File: src/rtl/inst_fetch_decode.sv
// Instruction fetch/decode sequencer: fetches one 32-bit word per instruction and issues it to a unit.
// Optional macro IFD_ILLEGAL_TRAP_EN: trap illegal opcodes into HALT instead of skipping them as NOPs.
module inst_fetch_decode #(
  parameter logic [3:0]  IMEM_SEL = 4'h8,
  parameter logic [11:0] PC_MAX   = 12'hFFF
) (
  input  logic         Clk,
  input  logic         Reset,
  input  logic         Start,
  output logic [15:0]  address,
  output logic         nRead,
  input  logic [255:0] InstrData,
  output logic [7:0]   Opcode,
  output logic [7:0]   Dest,
  output logic [7:0]   Src1,
  output logic [7:0]   Src2,
  output logic [3:0]   UnitSel,
  output logic         IssueValid,
  input  logic         IssueReady,
  output logic [11:0]  Pc,
  output logic         Busy,
  output logic         Halted,
  output logic         IllegalOp
);

  typedef enum logic [2:0] {
    S_IDLE,
    S_FETCH,
    S_WAIT,
    S_ISSUE,
    S_HALT
  } state_t;

  state_t      state_reg, state_next;
  logic [11:0] pc_next;
  logic [15:0] address_next;
  logic        nread_next;
  logic [7:0]  opcode_next, dest_next, src1_next, src2_next;
  logic [3:0]  unit_next;
  logic        valid_next, busy_next, halted_next, illegal_next;
  logic        advance;

  // Byte 3 is the opcode, byte 0 is Src2.
  logic [7:0] instr_byte [4];
  genvar gi;
  generate
    for (gi = 0; gi < 4; gi++) begin : g_byte
      assign instr_byte[gi] = InstrData[gi*8 +: 8];
    end
  endgenerate

  // Only the low word carries the instruction.
  logic unused_bits;
  assign unused_bits = ^InstrData[255:32];

  logic is_matrix, is_integer, is_halt;
  assign is_matrix  = (instr_byte[3] <= 8'h05);
  assign is_integer = (instr_byte[3][7:2] == 6'b000100);
  assign is_halt    = (instr_byte[3] == 8'hFF);

  always_comb begin
    state_next   = state_reg;
    pc_next      = Pc;
    opcode_next  = Opcode;
    dest_next    = Dest;
    src1_next    = Src1;
    src2_next    = Src2;
    unit_next    = UnitSel;
    illegal_next = IllegalOp;
    advance      = 1'b0;

    case (state_reg)
      S_IDLE: begin
        if (Start) begin
          state_next = S_FETCH;
          pc_next    = 12'h000;
        end
      end
      S_FETCH: state_next = S_WAIT;
      S_WAIT: begin
        opcode_next = instr_byte[3];
        dest_next   = instr_byte[2];
        src1_next   = instr_byte[1];
        src2_next   = instr_byte[0];
        if (is_matrix) begin
          state_next = S_ISSUE;
          unit_next  = 4'h2;
        end else if (is_integer) begin
          state_next = S_ISSUE;
          unit_next  = 4'h3;
        end else if (is_halt) begin
          state_next = S_HALT;
        end else begin
`ifdef IFD_ILLEGAL_TRAP_EN
          state_next   = S_HALT;
          illegal_next = 1'b1;
`else
          advance = 1'b1;
`endif
        end
      end
      S_ISSUE: begin
        if (IssueReady) advance = 1'b1;
      end
      S_HALT: begin
        if (Start) begin
          state_next   = S_FETCH;
          pc_next      = 12'h000;
          illegal_next = 1'b0;
        end
      end
      default: state_next = S_IDLE;
    endcase

    // The PC never wraps: finishing the word at PC_MAX ends the program.
    if (advance) begin
      if (Pc == PC_MAX) begin
        state_next = S_HALT;
      end else begin
        pc_next    = Pc + 12'd1;
        state_next = S_FETCH;
      end
    end

    // Outputs are registered, so they are derived from the state being entered.
    nread_next   = (state_next != S_FETCH);
    address_next = (state_next == S_FETCH) ? {IMEM_SEL, pc_next} : 16'h0000;
    valid_next   = (state_next == S_ISSUE);
    busy_next    = (state_next == S_FETCH) || (state_next == S_WAIT) || (state_next == S_ISSUE);
    halted_next  = (state_next == S_HALT);
  end

  always_ff @(posedge Clk) begin
    if (Reset) begin
      state_reg  <= S_IDLE;
      Pc         <= 12'h000;
      address    <= 16'h0000;
      nRead      <= 1'b1;
      Opcode     <= 8'h00;
      Dest       <= 8'h00;
      Src1       <= 8'h00;
      Src2       <= 8'h00;
      UnitSel    <= 4'h0;
      IssueValid <= 1'b0;
      Busy       <= 1'b0;
      Halted     <= 1'b0;
      IllegalOp  <= 1'b0;
    end else begin
      state_reg  <= state_next;
      Pc         <= pc_next;
      address    <= address_next;
      nRead      <= nread_next;
      Opcode     <= opcode_next;
      Dest       <= dest_next;
      Src1       <= src1_next;
      Src2       <= src2_next;
      UnitSel    <= unit_next;
      IssueValid <= valid_next;
      Busy       <= busy_next;
      Halted     <= halted_next;
      IllegalOp  <= illegal_next;
    end
  end

endmodule

File: config.mk
export PLATFORM = ihp-sg13g2
export DESIGN_NAME = inst_fetch_decode
export DESIGN_NICKNAME = d
export VERILOG_FILES = /design/src/rtl/inst_fetch_decode.sv
export SDC_FILE = /design/constraint.sdc
export NUM_CORES = 1
export LEC_CHECK = 0
export BUFFER_PORTS_ARGS = -buffer_cell sg13g2_buf_2
export CORE_UTILIZATION = 39
export DETAILED_ROUTE_END_ITERATION = 10
export PLACE_DENSITY = 0.78
export SYNTH_ARGS = -nofsm -noshare
export SYNTH_HDL_FRONTEND = slang
export SYNTH_SLANG_ARGS = --single-unit
File: constraint.sdc
create_clock -name Clk -period 1.4 [get_ports Clk]
set_input_delay 0.07 -clock Clk [delete_from_list [all_inputs] [get_ports Clk]]
set_output_delay 0.07 -clock Clk [all_outputs]
set_load 0.02 [all_outputs]
### Yosys cells after proc, flatten, opt, wreduce, memory -nomap -nowiden

Index checks and enable logic that the tools add are counted.

| word-level totals | value |
|---|---|
| flip-flop bits (word level) | 71 |
| bits of input ports | 260 |
| output and inout bits | 69 |

| cells by class | value |
|---|---|
| add/subtract/negate cells | 1 |
| order comparisons | 1 |
| eq/ne operators | 12 |
| muxes and demuxes | 19 |
| bitwise operators | 1 |
| reductions and logical operators | 7 |

Operator list:

| kind | count |
|---|---|
| $mux W12 | 4 |
| $mux W3 | 6 |
| $mux W16 | 1 |
| $add A12 B1 Y12 const B | 1 |
| $eq A12 B12 Y1 const B | 1 |
| $eq A3 B2 Y1 const B | 4 |
| $pmux W3 S4 | 1 |
| $eq A8 B8 Y1 const B | 1 |
| $le A8 B3 Y1 const B | 1 |
| $mux W4 | 2 |
| $eq A3 B1 Y1 const B | 2 |
| $eq A3 B3 Y1 const B | 2 |
| $eq A6 B3 Y1 const B | 1 |
| $mux W1 | 4 |
| $reduce_or A2 Y1 | 2 |
| $logic_not A3 Y1 | 1 |
| $ne A3 B1 Y1 const B | 1 |
| $logic_or A1 B1 Y1 | 2 |
| $pmux W1 S2 | 1 |
| $reduce_and A2 Y1 | 1 |
| $reduce_bool A2 Y1 | 1 |
| $not A1 Y1 | 1 |

### Logic depth before layout (Yosys ltp)

Gate-level depths: netlist of the first run.

| depth | value |
|---|---|
| depth in word-level cells | 9 |
| mapped depth | 8 |
| depth with buffers taken out | 5 |

### Worst setup path before layout of the first run

No wires, ideal clock.

| timing | value |
|---|---|
| path type | reg-to-reg |
| start | reg Pc[0] |
| end | reg address[7] |
| setup time | 119 ps |
| arrival time | 1105 ps |
| data required time | 1281 ps |
| setup slack | 176 ps |
| cell stages (with the launch flop) | 8 |
| clock period less this slack | 1224 ps |
| path through | dfrbpq_1 -> buf_8 -> nand3_1 -> nor4_2 -> and3_2 -> or3_1 -> buf_4 -> nor2_1 |

| on the way | value |
|---|---|
| cells in the longest elaborated chain, start to end | 6 |
| elaborated cells between the ends (all ways) | 9 |

Ends and longest elaborated chain:

| item | line | source |
|---|---|---|
| from (decl) | 20 | `output logic [11:0] Pc,` |
| from (signal assigned) | 150 | `Pc <= pc_next;` |
| parallel branches: the longest is 6 deep, another holds $add A12 B1 Y12 | - |  |
| to (signal assigned) | 151 | `address <= address_next;` |
| to (decl) | 10 | `output logic [15:0] address,` |

Several ways; the timed one is not identified.
A chain may end at the register's enable or synchronous reset.

### Worst setup path after layout of the first run

| timing | value |
|---|---|
| start | in InstrData[31] |
| end | reg Pc[5] |

| on the way | value |
|---|---|
| cells in the longest elaborated chain, start to end | 6 |
| elaborated cells between the ends (all ways) | 8 |

Ends and longest elaborated chain:

| item | line | source |
|---|---|---|
| from (decl) | 12 | `input logic [255:0] InstrData,` |
| parallel branches: the longest is 3 deep, another holds $le A8 B3 Y1 | - |  |
| $mux W1 * | 85 | `if (is_matrix) begin` |
| $pmux W1 S2 * | 72 | `case (state_reg)` |
| $mux W12 * | 116 | `if (advance) begin` |

Every way passes the cells marked *.

==> results of run 1 <==
[layout make-up]
type / count / area (sq um) / share of cell area [%]
Clock buffer: 17 / 392 / 4.86
Timing Repair Buffer: 166 / 1710 / 21.3
Clock inverter: 15 / 81.6 / 1.01
Sequential cell: 65 / 3180 / 39.5
Multi-Input combinational cell: 230 / 2090 / 26.0
Tie cell: 71 / 515 / 6.39
Inverter: 14 / 76.2 / 0.946
[logic make-up after synthesis]
logic type / Yosys count / synth area share (%)
other: 2 / 0.259
xor gates and xnor gates: 11 / 2.85
AOI/OAI and AO/OA: 80 / 13.5
buffers and inverters: 38 / 5.63
DFF: 65 / 56.8
and+or+nand+nor: 139 / 20.9
[stage by stage]
stage	utilization [%]	instance area [sq um]	setup WS, ns	TNS [ns]
3_5_place_dp	50.1	7010	0.0768	0
3_3_place_gp	50.1	7010	0.115	0
2_1_floorplan	-	6110	0.176	0
5_1_grt	57.5	8060	-0.0147	-0.0147
6_report	57.5	8060	0.0846	0
4_1_cts	57.3	8030	0.0397	0
[worst paths after layout]
| check | startpoint | end | slack, ns | cells past startpoint |
|---|---|---|---|---|
| max | InstrData[31] | Pc[5] | 0.08 | 10 |
| min | Start | Halted | 0.08 | 6 |
| min reg2reg | Src2[7] | Src2[7] | 0.30 | 2 |
| max reg2reg | Halted | Src1[5] | 0.10 | 7 |
[routing by layer]
| layer | GRT usage, % | wire (microns) | vias to the layer above |
|---|---|---|---|
| Metal1 | - | - | 1579 |
| Metal2 | 21.2 | 7510 | 1392 |
| Metal3 | 12.6 | 6320 | 83 |
| Metal4 | 0 | 374 | 0 |
| Metal5 | 0 | 0 | - |
[cell usage in the layout, fill, tap and decap left out, types with 5 or more instances in the layout]
cell / n
xnor2_1: 10
dlygate4sd3_1: 33
nand2_1: 76
o21ai_1: 23
buf_8: 16
buf_1: 26
inv_1: 29
nor3_1: 5
nor2_1: 22
buf_2: 104
a21oi_1: 48
and2_1: 7
nand3_1: 7
dfrbpq_1: 65
tielo: 6
tiehi: 65
[report_power, final]
group	switching (W)	internal [W]
clock network	0.000578	0.000892
registers	0.0000331	0.00262
logic	0.000275	0.000196
total	0.000886	0.00371
[worst max-delay path, cell delays in order]
cell and delay, ns:
dlygate4sd3_1 0.38, buf_2 0.10, nor4_2 0.22, a22oi_1 0.10
buf_4 0.11, a221oi_1 0.13, buf_2 0.12, buf_1 0.12
a21oi_1 0.05, o21ai_1 0.11
[timing repair]
action,4_1_cts,5_1_grt
setup buffers,0,2
resized for setup,0,3
setup endpoints to repair,0,21
hold endpoints to repair,37,0
hold buffers,33,0
==> results.md, run 1 <==
- Outcome: finished with violations
- Failing checks: max-fanout violations
- Number of fill cells: 744
- Nets: 825
- Clock skew: 0.00556 ns
- Largest net degree at the start of global routing: 17
- PD cells: 570 nW/um^2
- Ranking of synthesized cells by area: dfrbpq_1 (57%), nand2_1 (9.8%), a21oi_1 (7.8%)
- Biggest regs: address (13), Pc (12)
- Ports: 329
- Cell total after placement: 511
- TAP cells: 0
- Routed vias: approximately 3000
- Synth cell count leaders: nand2_1 (76), dfrbpq_1 (65), a21oi_1 (48)
- Routed vias/inst: 5.28
- RSZ-0062 raised after global routing: yes
- Critical Path Start Type: input pin
- Fin. Hold Viols: 0
- Distinct cell type count after synthesis: 34
- Max reg flops: 13
- Layout area overhead: 43.8%
- DRC Markers: 0
- Kind of critical path: input pin to register
- 1st-pass router iterations: 4
- Worst Setup End Kind: register
- Synth Cell Area: approximately 5600 sq um
- Layout cell share with drive strength beyond 1: between 20% and 30%
- Total CTS buffers: 17
- Max rail drop VDD: roughly 0.007 V
- Worst EP required: between 1.5 and 2 ns
- GRT Util Overall: approximately 8%
- Hold slack: slightly below 0.08 ns
- Die Ht: 155 microns
- Drt first-iter violations: 266
- Synth top area share: 56.8%
- GPL Wtd Cong: ~0.49
- Detail Route Antenna Nets: 0
- Max Cap Viol: 0
- Antenna violations before repair: 0
- Clock Tree Root: buf_4
- Peak Freq: 760 MHz
- H-Tree Depth: 4
- Mapped Cells: 335
- Top_reg_cell synth: dfrbpq_1
- Die extent in x: between 150 and 200 microns
- Max Slew Vio Count: 0
- Cell row count: 31
- Syn Area/Cell: between 15 and 20 sq um
- Gr ovfl total: 0
- Critical path fanouts, max: 4
- Starting Density: 40.0%
- Final Power: about 0.0046 W
- Yosys top cell by area: dfrbpq_1
- Antenna fix cells: 0
- Slew headroom: 90.7%
- Top-count cell post-synth: nand2_1
- First-pass GRT wire length: 21.9 mm
- Reg clk slew, reported paths: 0.03 ns
- Synthesized flop and latch total: 65
- WL per Instance: 24.6 microns
- Final WL: 14.2 mm
- Most flop-heavy register: address
- Least-Margin Pin Slew: about 0.23 ns
- Final setup fails: 0
- Final Cycle Share: 94.0%
- TritonCTS clock tree: built
- Hpwl dp: 10.2 mm
- Port Buffer Count: 98
- Minimum clock period: 1.32 ns
- Non-filler cells, final: 578
- Die Area: between 20000 and 25000 sq um
- Number of global-route vias before repair: 3116
- Part of the Yosys area used for sequential elements: 56.8%
- Hold crit path type: input pin to register
- Clock sink total: 65
- Leakage: about 420 nW
- Bufs on Longest Clock Path: 2
- Max-fanout violation count: 1
- Worst-skew pair later-pin latency: approximately 0.33 ns
- Worst Path Arrival: around 1.5 ns
- Core Box Area: 14000 sq um
- Synth warn: 1
Note: power is estimated with default switching activity, not from simulation.
==> run 2: changes to the inputs <==
- PLACE_DENSITY: 0.78 -> not set
- PLACE_DENSITY_LB_ADDON: not set -> 0.12
==> run 2 against run 1 <==
Compared with the run above: the run ends with negative hold slack, max-fanout violations unresolved; core utilization fell by 0.091 points; critical path depth fell by 1; cell area fell by 0.16%; critical path type unchanged.
==> results.md, run 2 (synthesized netlist as in run 1, its figures left out) <==
- Outcome: finished with violations
- Failing checks: negative hold slack, max-fanout violations
- Routed vias: between 2000 and 3000
- Minimum clock period: 1.30 ns
- Worst EP required: between 1.5 and 2 ns
- Max rail drop VDD: roughly 0.011 V
- Slew headroom: between 90% and 100%
- Critical path fanouts, max: 8
- GPL Wtd Cong: between 0.5 and 0.6
- Largest net degree at the start of global routing: 17
- Die Area: roughly 24000 sq um
- Top Layer Used: Metal4
- Core Box Area: 14000 sq um
- Gr ovfl total: 0
- Clock Tree Root: buf_4
- Number of global-route vias before repair: between 3000 and 4000
- Worst-skew pair later-pin latency: approximately 0.33 ns
- Clock sink total: 65
- Clock skew: 0.00387 ns
- Hpwl dp: around 10 mm
- Hold slack: -0.00216 ns
- Most common cell after layout, fill and taps aside: buf_2
- Max Slew Vio Count: 0
- Hold crit path type: input pin to register
- Setup Fix Bufs, Post-CTS: 0
- Kind of critical path: input pin to register
- H-Tree Depth: 4
- TAP cells: 0
- Bufs on Longest Clock Path: 2
- Reg2reg start: state_reg[1]
- Metal3 wire len: 6.54 mm
- Worst Setup End Kind: register
- Starting Density: 40.0%
- Final Cycle Share: 92.7%
- Most frequent cells in the layout: buf_2 (102), nand2_1 (76), dfrbpq_1 (65), tiehi (65), a21oi_1 (48)
- Ports: 329
- Pre-CTS setup slack: 0.0980 ns
- Crit path launch: InstrData[31]
- WL per Instance: around 22 microns
- Antenna violations before repair: 0
- Final WS setup: ~0.10 ns
- Max-fanout violation count: 1
- DRC Markers: 0
- Worst Path Arrival: roughly 1.5 ns
- Peak Freq: 771 MHz
- Worst r2r path cells: 6
- Antenna fix cells: 0
- RSZ-0062 raised after global routing: no
- TNS Setup: 0 ns
- Die Ht: 155 microns
- Hold path start: Reset
- Critical Path Start Type: input pin
- Placed Instance Area: 7050 sq um
- Drt first-iter violations: 161
- Routed vias/inst: slightly below 5
- Final WL: 12.7 mm
- First-pass GRT wire length: 19.6 mm
- Detail Route Antenna Nets: 0
- Nets: between 800 and 900
- GRT Util Overall: 7.32%
- Fin. Hold Viols: 1
- Routed wl Metal4: 43 microns
- Wire length on Metal2: 6.11 mm
- Hold depth: 4
- Least-Margin Pin Slew: 0.229 ns
- Layout cell share with drive strength beyond 1: 21.9%
- Port Buffer Count: 98
- PD cells: ~570 nW/um^2
- Cell row count: 31
- Post-route cell area: just over 8000 sq um
- Max reg flops: 13
- TritonCTS clock tree: built
- Leakage: 418 nW
- Reg clk slew, reported paths: 0.03 ns
- 1st-pass router iterations: 4
- Biggest regs: address (13), Pc (12)
- Total CTS buffers: 17
- Final setup fails: 0
- Layout area overhead: 43.5%
- Max Cap Viol: 0
- Die extent in x: 155 microns
- Most flop-heavy register: address
run 2: changes by cell type in the layout (fill, tap and decap cells not counted):
cell / previous run / this run
buf_2: 104 / 102
dlygate4sd3_1: 33 / 32
buf_4: 4 / 2
buf_1: 26 / 33
run 2: worst paths after layout:
path / slack, ns / to
worst max-delay path: 0.10 / Pc[6]
worst min-delay path: -0.002 / Pc[0]
worst max register to register: 0.16 / Pc[6]
worst min register to register: 0.30 / Src1[3]
run 2: critical path: stages:
cell and delay (ns):
dlygate4sd3_1 0.36, buf_2 0.10, nor4_2 0.23, a22oi_1 0.13
buf_1 0.11, a21o_1 0.17, buf_1 0.16, a21oi_1 0.10
o21ai_1 0.07
run 2: report_power, final:
group          switching (W)  internal (W)  total [W]
Clock               0.000557      0.000892    0.00145
Sequential         0.0000275       0.00262    0.00265
Combinational       0.000262      0.000191   0.000453
run 2: area by class of cell:
type | instances | area [sq um]
clock buffer | 17 | 392
clock inverter | 15 | 81.6
fill | 771 | 5960
inverter | 14 | 76.2
multi-input combinational | 230 | 2090
sequential | 65 | 3180
tie | 71 | 515
timing repair buffer | 168 | 1700
run 2: repair_timing:
action,CTS,global route
hold endpoints to repair,33,0
setup endpoints to repair,0,13
hold buffers,32,0
gates resized for setup,0,1
run 2: routing by layer:
layer / up-vias / global-route usage, %
Metal1: 1578 / -
Metal2: 1284 / 16.6
Metal3: 17 / 13.0
Metal4: 0 / 0
Metal5: - / 0
run 2: per-stage QoR:
step                      total power [W]  utilization (%)  cells  hold WS [ns]
after floorplan                   0.00291                -    404         0.176
after global placement            0.00307             50.3    516         0.240
after detailed placement          0.00307             50.3    516         0.245
after CTS                         0.00459             57.4    580      0.000394
after global routing              0.00473             57.4    580        0.0112
final                             0.00455             57.4    580      -0.00216
==> run 3: changes to the inputs <==
- ABC_AREA: not set -> 1
- CORE_UTILIZATION: 39 -> 38
==> run 3 against run 2 <==
Compared with the run above: the flow finishes with violations (max-fanout violations); highest routed layer unchanged; clock skew about the same; wire length decreased by 4.8%; flip-flop and latch count unchanged; maximum frequency increased by 0.96%; largest cell class unchanged; largest power group unchanged; first-iteration DRC count decreased by 31%; clock-buffer cell count unchanged; cell area decreased by 1.2%; combinational power increased by 25%.
==> results.md, run 3 <==
- Outcome: finished with violations
- Failing checks: max-fanout violations
- Yosys top cell by area: dfrbpq_1
- Most frequent cell on the critical path: buf_1
- Cell family with the largest share of critical-path delay: buffers and inverters
- Worst Setup End Kind: register
- Gr ovfl total: 0
- Largest net degree at the start of global routing: 17
- Part of the Yosys area used for sequential elements: around three fifths
- Final Util: 57.2%
- Most flop-heavy register: address
- RSZ-0062 raised after global routing: yes
- Die extent in x: approximately 150 microns
- Fin. Hold Viols: 0
- Reg clk slew, reported paths: 0.03 ns
- Cell row count: 31
- Ranking of synthesized cells by area: dfrbpq_1 (59%), a21oi_1 (9.6%), o21ai_1 (6.1%)
- Port Buffer Count: 98
- Least-Margin Pin Slew: 0.187 ns
- Clock Tree Root: buf_4
- Synth warn: 1
- Max Slew Vio Count: 0
- DRC Markers: 0
- Clock skew: 0.00386 ns
- Max Cap Viol: 0
- Final Cycle Share: 91.8%
- Critical Path Start Type: register
- Antenna violations before repair: 0
- Drt first-iter violations: 111
- Max rail drop VDD: between 0.009 and 0.01 V
- Hold crit path type: input pin to register
- Most common cell after layout, fill and taps aside: buf_2
- Minimum clock period: 1.28 ns
- Top-count cell post-synth: dfrbpq_1
- Final WL: 12.1 mm
- Biggest regs: address (13), Pc (12)
- Max incr delay on CP: 0.19 ns
- H-Tree Depth: 4
- Mapped Cells: 324
- Routed vias/inst: about 4.8
- Final setup fails: 0
- Worst EP required: 1.61 ns
- Bufs on Longest Clock Path: 2
- Distinct cell type count after synthesis: 24
- WL per Instance: roughly 21 microns
- PD cells: 596 nW/um^2
- GRT Util Overall: 7.00%
- Layout area overhead: 47.6%
- Ports: between 300 and 400
- Slew headroom: 92.5%
- Starting Density: 38.8%
- TAP cells: 0
- Synth Cell Area: 5390 sq um
- Hpwl dp: 8.99 mm
- Final Power: 0.00474 W
- Routed vias: 2738
- Die Area: 23700 sq um
- Antenna fix cells: 0
- Worst-skew pair later-pin latency: 0.33 ns
- Synth cell count leaders: dfrbpq_1 (65), a21oi_1 (57), inv_1 (46)
- Worst path slowest cell: dfrbpq_1
- Crit path cell chain: inv_1 > nor2_1 > nand2_1 > buf_1 > buf_2 > buf_1 > buf_1 > o21ai_1 > a21oi_1
- Peak Freq: slightly below 800 MHz
- Leakage: 423 nW
- Worst Path Arrival: about 1.5 ns
- Number of global-route vias before repair: around 2900
- GPL Wtd Cong: 0.500
- 1st-pass router iterations: 4
- Total CTS buffers: 17
- Kind of critical path: register to register
- Syn Area/Cell: 16.6 sq um
- Nets: ~820
- Critical path fanouts, max: 8
- Synthesized flop and latch total: 65
- Die Ht: between 150 and 200 microns
- Detail Route Antenna Nets: 0
- Top_reg_cell synth: dfrbpq_1
- TritonCTS clock tree: built
- Core Box Area: 13900 sq um
- Clock sink total: between 60 and 70
- Synth top area share: 59.1%
- Layout cell share with drive strength beyond 1: 28.5%
- Max-fanout violation count: 1
- Max reg flops: 13
- First-pass GRT wire length: between 15 and 20 mm
- Most frequent cells in the layout: buf_2 (105), tiehi (65), dfrbpq_1 (61)
- Bufs and invs on worst path: 5
[run 3: cell types whose count changed in the layout (fill, tap and decap cells not counted), sizes merged, moves of 5 or more]
| cell | change |
|---|---|
| a21oi | +9 |
| and2 | -7 |
| inv | +35 |
| nand2 | -32 |
| nand2b | +5 |
| nor2 | -9 |
| o21ai | +13 |
| xnor2 | -5 |
[run 3: repair_timing]
item | 4_1_cts | 5_1_grt
resized for setup | 0 | 11
hold endpoints to repair | 38 | 0
setup endpoints to repair | 0 | 32
hold buffers | 35 | 0
setup buffers | 0 | 4
[run 3: final timing paths]
path	slack (ns)	to	depth (start not counted)	from
hold reg to reg	0.29	Src2[3]	2	Src2[3]
setup reg to reg	0.12	Src1[1]	9	state_reg[1]
setup / recovery	0.12	Src1[1]	9	state_reg[1]
hold / removal	0.21	Halted	6	IssueReady
[run 3: tightest hold or removal path, delay by kind of cell]
family | cells | cell delay [ns]
compound gates | 1 | 0.05
simple gates | 3 | 0.19
buf+inv | 2 | 0.18
[run 3: per-stage QoR]
step / area (sq um) / TNS (ns) / hold WS [ns] / setup slack [ns] / std cells
2_1_floorplan: 5900 / -0.657 / 0.190 / -0.0401 / 393
3_3_place_gp: 6840 / 0 / 0.273 / 0.0458 / 501
3_5_place_dp: 6840 / 0 / 0.277 / 0.0431 / 501
4_1_cts: 7880 / 0 / 0.243 / 0.0251 / 568
5_1_grt: 7950 / -0.0307 / 0.227 / -0.0119 / 572
6_report: 7950 / 0 / 0.207 / 0.115 / 572
[run 3: kinds of logic (layout without fill, tap and decap cells)]
| family | count (synthesis) | after routing | synth area share [%] |
|---|---|---|---|
| buffers and inverters | 71 | 250 | 8.75 |
| AND/OR/NAND/NOR | 87 | 87 | 14.7 |
| AO/OA/AOI/OAI | 94 | 94 | 15.9 |
| other | 2 | 71 | 0.269 |
| flip-flops | 65 | 65 | 59.1 |
| XOR/XNOR | 5 | 5 | 1.35 |
[run 3: where the power goes]
part | internal (W) | switching [W]
sequential | 0.00269 | 0.0000392
clock | 0.000892 | 0.000556
combinational | 0.000230 | 0.000334
total | 0.00381 | 0.000929
[run 3: cell type report]
type                       instances  area [sq um]
fill                             768          5940
multi-input combinational        186          1750
clock buffer                      17           392
timing repair buffer             169          1750
clock inverter                    15          81.6
tie                               71           515
sequential                        65          3190
inverter                          49           274
[run 3: per-layer routing]
layer / routed length (microns) / track usage (%)
Metal2: 5850 / 15.5
Metal3: 6160 / 12.8
Metal4: 75 / 0
Metal5: 0 / 0
